## src/rtl/counter_pkg.sv

```systemverilog
// Shared helpers for the cascaded modulo counter: digit width, digit type, load clamp.
package counter_pkg;

  typedef logic [31:0] digit_t;

  function automatic int digit_w(input int radix);
    return $clog2(radix);
  endfunction

  // Out-of-range load digits saturate to the top legal value.
  function automatic digit_t clamp_digit(input digit_t v, input int radix);
    if (v > digit_t'(radix - 1)) return digit_t'(radix - 1);
    return v;
  endfunction

endpackage

```

## src/rtl/counter_digit.sv

```systemverilog
// One modulo-RADIX digit; clr > load > inc/dec, carries come from the parent.
module counter_digit
  import counter_pkg::*;
#(
  parameter int RADIX = 10,
  parameter int DW    = 4
) (
  input  logic          clk,
  input  logic          rst_s,
  input  logic          clr,
  input  logic          load,
  input  logic [DW-1:0] ld_d,
  input  logic          inc,
  input  logic          dec,
  output logic [DW-1:0] d,
  output logic          at_max,
  output logic          at_zero
);

  localparam logic [DW-1:0] MAXV = DW'(RADIX - 1);

  logic [DW-1:0] d_q, d_d;

  always_comb begin
    d_d = d_q;
    if (clr)        d_d = '0;
    else if (load)  d_d = ld_d;
    else if (inc)   d_d = (d_q == MAXV) ? '0 : d_q + 1'b1;
    else if (dec)   d_d = (d_q == '0) ? MAXV : d_q - 1'b1;
  end

  always_ff @(posedge clk) begin
    if (rst_s) d_q <= '0;
    else       d_q <= d_d;
  end

  assign d       = d_q;
  assign at_max  = (d_q == MAXV);
  assign at_zero = (d_q == '0);

endmodule

```

## src/rtl/counter_mod_sync.sv

```systemverilog
// NDIGITS x modulo-RADIX counter with clear, load, capture, wrap pulse and sticky ovf.
// Optional macro CNT_UPDOWN_EN adds the dir port for down-counting.
module counter_mod_sync
  import counter_pkg::*;
#(
  parameter  int NDIGITS = 4,
  parameter  int RADIX   = 10,
  localparam int DW      = digit_w(RADIX)
) (
  input  logic                  clk,
  input  logic                  rst_s,
  input  logic                  enb,
  input  logic                  clr,
  input  logic                  load,
  input  logic [NDIGITS*DW-1:0] load_val,
  input  logic                  cap,
`ifdef CNT_UPDOWN_EN
  input  logic                  dir,
`endif
  output logic [NDIGITS*DW-1:0] q,
  output logic [NDIGITS*DW-1:0] q_cap,
  output logic                  cnt_max,
  output logic                  cnt_zero,
  output logic                  wrap,
  output logic                  ovf
);

  logic up_cnt, dn_cnt;
`ifdef CNT_UPDOWN_EN
  assign up_cnt = enb & ~dir;
  assign dn_cnt = enb & dir;
`else
  assign up_cnt = enb;
  assign dn_cnt = 1'b0;
`endif

  logic [NDIGITS-1:0] at_max, at_zero, inc, dec;
  logic [NDIGITS:0]   max_below, zero_below;

  // Ripple carry/borrow: a digit moves only when every lower digit is at its edge.
  always_comb begin
    max_below[0]  = 1'b1;
    zero_below[0] = 1'b1;
    inc           = '0;
    dec           = '0;
    for (int i = 0; i < NDIGITS; i++) begin
      inc[i]           = up_cnt & max_below[i];
      dec[i]           = dn_cnt & zero_below[i];
      max_below[i+1]   = max_below[i] & at_max[i];
      zero_below[i+1]  = zero_below[i] & at_zero[i];
    end
  end

  for (genvar g = 0; g < NDIGITS; g++) begin : g_digit
    logic [DW-1:0] ld_clamped;
    assign ld_clamped = DW'(clamp_digit(digit_t'(load_val[g*DW +: DW]), RADIX));

    counter_digit #(.RADIX(RADIX), .DW(DW)) u_digit (
      .clk    (clk),
      .rst_s  (rst_s),
      .clr    (clr),
      .load   (load),
      .ld_d   (ld_clamped),
      .inc    (inc[g]),
      .dec    (dec[g]),
      .d      (q[g*DW +: DW]),
      .at_max (at_max[g]),
      .at_zero(at_zero[g])
    );
  end

  assign cnt_max  = &at_max;
  assign cnt_zero = &at_zero;

  logic                  wrap_evt;
  logic                  wrap_q, wrap_d, ovf_q, ovf_d;
  logic [NDIGITS*DW-1:0] q_cap_q, q_cap_d;

  assign wrap_evt = ~clr & ~load &
                    ((up_cnt & max_below[NDIGITS]) | (dn_cnt & zero_below[NDIGITS]));

  always_comb begin
    wrap_d  = wrap_evt;
    ovf_d   = clr ? 1'b0 : (ovf_q | wrap_evt);
    q_cap_d = cap ? q : q_cap_q;
  end

  always_ff @(posedge clk) begin
    if (rst_s) begin
      wrap_q  <= 1'b0;
      ovf_q   <= 1'b0;
      q_cap_q <= '0;
    end else begin
      wrap_q  <= wrap_d;
      ovf_q   <= ovf_d;
      q_cap_q <= q_cap_d;
    end
  end

  assign wrap  = wrap_q;
  assign ovf   = ovf_q;
  assign q_cap = q_cap_q;

endmodule
```

## config.mk

```make
export PLATFORM = asap7
export DESIGN_NAME = counter_mod_sync
export DESIGN_NICKNAME = d
export VERILOG_FILES = /design/src/rtl/counter_pkg.sv /design/src/rtl/counter_digit.sv /design/src/rtl/counter_mod_sync.sv
export SDC_FILE = /design/constraint.sdc
export NUM_CORES = 1
export LEC_CHECK = 0
export BUFFER_PORTS_ARGS = -buffer_cell BUFx2_ASAP7_75t_R
export CORE_MARGIN = 3
export CORE_UTILIZATION = 48
export CORNER = TC
export CTS_BUF_LIST = BUFx8_ASAP7_75t_R BUFx16f_ASAP7_75t_R
export CTS_CLUSTER_SIZE = 10
export DETAILED_ROUTE_END_ITERATION = 8
export GPL_TIMING_DRIVEN = 0
export PLACE_DENSITY = 0.74
export SYNTH_ARGS = -nofsm -noshare
export SYNTH_HDL_FRONTEND = slang
export SYNTH_SLANG_ARGS = --single-unit
export TNS_END_PERCENT = 10
```

## constraint.sdc

```tcl
# times in ps, capacitances in fF
create_clock -name clk -period 670 [get_ports clk]
set_input_delay 67 -clock clk [delete_from_list [all_inputs] [get_ports clk]]
set_output_delay 67 -clock clk [all_outputs]
set_load 1 [all_outputs]
```

After elaboration in Yosys (flattened, before gate mapping). Index checks and enable logic that the tools add are counted.

Mux-type cells: 24. Order comparisons: 4. $add $sub $neg: 4. Eq/ne operators: 4. Bitwise gates (word level): 12. Reductions and logical operators: 11.

Operator list (count): two-way mux 4 bit (20); adder 4 x 1 -> 4 bit (second input constant) (4); == test 4 bit (second input constant) (4); > comparator 4 bit (second input constant) (4); zero test 4 bit (4); AND 1 bit (9); AND reduction 4 bit (2); nonzero test 2 bit (4); two-way mux 1 bit (4); inverter 1 bit (2); OR reduction 2 bit (1); OR 1 bit (1).

Input bits: 22. Output and inout port bits: 36. Word-level logic and storage cells: 66. Bits in registers: 34.

Depth between registers and ports, before layout.
Depth in word-level cells: 7. Gate-level depth with buffers: 7. Mapped depth without buffers: 5.

By module. A second synthesis with hierarchy kept.

Cell total of the unflattened synthesis: 308. Area, all modules: 35.896 um2.

Modules (own cells, without submodules): counter_digit (area each 5.628 um2, times used 4, seq. area each 1.166 um2, cells each 47); counter_mod_sync (area each 13.384 um2, times used 1, seq. area each 5.249 um2, cells each 120).

Least setup slack after synthesis. Ideal clock, no wire load.

Path kind: register to output. Start point: register g_digit[1].u_digit.d_q[2]. End point: output cnt_max. Slack: 403.1 ps. Stages on the path, launching flop included: 5. Buffers on the path: 0. Data required time: 603.0 ps. Arrival time: 199.9 ps. Cells stage by stage: DFFHQNx1 > INVx4 > OR4x2 > NOR2x1 > AND5x1.

Cells in the longest elaborated chain, start to end: 2.

RTL lines: from (decl) (line counter_digit.sv:22) `logic [DW-1:0] d_q, d_d;`; from (signal assigned) (line counter_digit.sv:33) `if (rst_s) d_q <= '0;`; from (signal assigned) (line counter_digit.sv:34) `else d_q <= d_d;`; == test 4 bit (line counter_digit.sv:38) `assign at_max = (d_q == MAXV);`; AND reduction 4 bit (line counter_mod_sync.sv:72) `assign cnt_max = &at_max;`; to (decl) (line counter_mod_sync.sv:22) `output logic cnt_max,`.

Every way passes these cells.

Final worst setup path.
Start point: register g_digit[2].u_digit.d_q[2]. End point: output cnt_max.

Cells in the longest elaborated chain, start to end: 2.

RTL lines (line): from (decl) (counter_digit.sv:22); from (signal assigned) (counter_digit.sv:33); from (signal assigned) (counter_digit.sv:34); == test 4 bit (counter_digit.sv:38); AND reduction 4 bit (counter_mod_sync.sv:72).

Every way passes these cells.

==> impl_results.md <==
* Cell Area, Synth at just under 30 µm²
* Resized cells post-CTS at 0
* Post-route ant nets at 0
* Register area share after synthesis at 0.343
* Core Box Area at 56.3 µm²
* Wire length on M3 at 344 µm
* Post-Syn Instances at 240
* 1st-iter DRT viols at 87
* CTS tree: built
* Slew @ Worst Pin at around 83 ps
* Cells along the critical path: INVx1 -> OR4x1 -> NOR2x1 -> AND5x1 -> BUFx2
* Worst Hold Class: reg -> reg
* Worst Hold Depth at 1
* Worst VDD drop at approximately 1400 µV
* Root buffer cell: BUFx8
* Slew margin rel. at 0.740
* TNS Setup at 0 ps
* Ys Warns at 1
* Hold_buf cts at 0
* Syn nets at 262
* Post-CTS setup buffers at 0
* M2 Wirelength at around 280 µm
* DRT Pass-1 Iters at 4
* CP Capture Type: output pin
* RSZ-0062 raised after global routing: no
* Final setup skew at between 2 and 3 ps
* Final hold violations at 0
* # Max-Cap Violations at 0
* Die area at between 150 and 200 µm²
* Layout overhead on the synthesized area at 24.8%
* Vias per std cell at roughly 6.7
* Routed WL per cell at 2.09 µm
* DIE HEIGHT at 13.8 µm
* Slew Viols, Final at 0
* CTS Buf Count at 5
* R2R setup slack at around 400 ps
* H-tree levels at 2
* Final setup vio count at 0
* RR Endpoint: g_digit[2].u_digit.d[2]$_SDFFE_PP0P_
* Synthesized flop and latch total at 34
* Synthesized area per cell at ~0.12 µm²
* CP Launch Type: register
* M4 WL post-DR at between 90 and 100 µm
* CP arrival at between 200 and 300 ps
* Sink Count at 34
* Critical path class: reg -> out
* Leak pwr at ~33 nW
* CP peak stage delay at between 70 and 80 ps
* Hold Startpoint: ovf$_SDFF_PP0_
* Initial Util at 0.513
* # DRC at 0
* Minimum clock period at 352 ps
* Vias in the first global route at 2201
* Routability cong. at ~0.55
* Final Net Count at roughly 330
* Final period utilization at 0.525
* Total GRT Usage at 0.0479
* Ant diodes at 0
* Slowest CP cell: DFFHQNx1
* Cell row count at 27
* DR vias at between 2000 and 2500
* Worst r2r src: g_digit[0].u_digit.d[2]$_SDFFE_PP0P_
* Global-route wire length before repair at 1180 µm
* Detailed Place HPWL at 608 µm
* Max Fclk at approximately 2.8 GHz
* Hold slack at about 54 ps
* Worst Reg2Reg Path Length in Cells at 6
* Largest net degree at the start of global routing at 12
* Routed WL at roughly 750 µm
* Synth unique cells at 34
* Insertion delay to the later sink of the worst-skew pair at roughly 48 ps
* Share of cells above drive strength 1 at 0.489
* WP data required at approximately 600 ps
* CP max FO at 6
* Clock transition at the registers of the reported paths at 15 ps
* Worst Hold End: ovf$_SDFF_PP0_
* Max Root-Sink Buffers at 2
* Die Wd at approximately 14 µm
* I/O Pins at just under 60
* Port Buf Inserts at 57
* Overflow after GRT at 0
* Status: completed
* Power per cell area at about 4300 mW/mm²
Yosys cell counts:
master    number  area (µm²)
OR4x2          3       0.350
AND3x1         5       0.437
INVx2          3       0.175
AOI211x1       1       0.175
OR2x2          2       0.175
XNOR2x2        1       0.160
BUFx6f         1       0.146
XOR2x2         3       0.481
OAI21x1        1       0.117
BUFx2         14        1.02
INVx8          1       0.146
DFFHQNx1      34        9.91
OA31x2         1       0.219
AO31x2         1       0.233
OR3x1         10       0.875
OR4x1          2       0.204
OR5x1          2       0.233
INVx1         36        1.57
AND4x1         5       0.510
AO21x1         8       0.700
BUFx3          1      0.0875
AO22x1         1       0.131
BUFx12f        1       0.262
BUFx8          1       0.175
AO32x1         6       0.700
INVx4          1      0.0875
OA21x2        17        1.74
NOR2x1        10       0.875
AOI21x1        3       0.350
NAND2x1       29        2.54
AND5x1         3       0.350
OA22x2         1       0.146
AND2x2         4       0.350
OA211x2       28        3.27
critical path: cells and delay by family (launching register included):
family / cells / cell delay, ps
buffers and inverters: 2 / 49
flip-flops: 1 / 77
AND/OR/NAND/NOR: 3 / 111
logic make-up after synthesis:
kind of cell / share of synthesized area
simple gates: 0.239
xor+xnor: 0.0222
compound gates: 0.269
buf+inv: 0.127
flops: 0.343
stage by stage:
stage	power (mW)	util	setup WS (ps)	area, µm²	std cells
floorplan	0.0855	-	403	28.9	240
global placement	0.0938	0.615	372	34.6	351
detailed placement	0.0940	0.615	371	34.6	351
CTS	0.156	0.641	317	36.1	359
global route	0.160	0.641	309	36.1	359
finish	0.156	0.641	318	36.1	359
worst max-delay path by stage:
stage / from / to / slack [ps] / cells past startpoint
2_1_floorplan: g_digit[1].u_digit.d[2]$_SDFFE_PP0P_ / cnt_max / 403 / 4
3_3_place_gp: g_digit[2].u_digit.d[2]$_SDFFE_PP0P_ / cnt_max / 372 / 5
3_5_place_dp: g_digit[2].u_digit.d[2]$_SDFFE_PP0P_ / cnt_max / 371 / 5
4_1_cts: g_digit[2].u_digit.d[2]$_SDFFE_PP0P_ / cnt_max / 317 / 5
5_1_grt: g_digit[2].u_digit.d[2]$_SDFFE_PP0P_ / cnt_max / 309 / 5
6_report: g_digit[2].u_digit.d[2]$_SDFFE_PP0P_ / cnt_max / 318 / 5
registers in the layout, summed over array words and instances (netlist names):
| signal | flops |
|---|---|
| g_digit.u_digit.d | 16 |
| ovf | 1 |
| wrap | 1 |
| q_cap | 16 |
report_power, final:
part / internal, mW / switching [mW]
combinational: 0.0142 / 0.0135
clock: 0.0408 / 0.0230
sequential: 0.0630 / 0.00118
total: 0.118 / 0.0377
placed cells by master, fill, tap and decap left out, types with 3 or more instances in the layout:
cell type  instances
BUFx2             71
INVx1             36
DFFHQNx1          34
NAND2x1           29
OA211x2           28
OA21x2            17
NOR2x1            10
OR3x1             10
AO21x1             8
BUFx8              7
AO32x1             6
AND4x1             5
AND3x1             5
INVx2              4
AND2x2             4
OR4x2              3
AND5x1             3
AOI21x1            3
XOR2x2             3
layout make-up:
class	count	area, µm²
timing repair buffer	57	4.16
fill	343	20.2
tap	54	1.57
clock buffer	7	1.37
multi-input combinational	147	15.3
clock inverter	1	0.0583
inverter	41	1.98
sequential	34	9.91
buffer	18	1.69
layer usage:
metal  track usage  up-vias
M7               0        -
M6               0        0
M5          0.0162        2
M4          0.0295       41
M3          0.0906      164
M2          0.0974     1238
M1               -      951
Power figures use the tool's default switching activity.
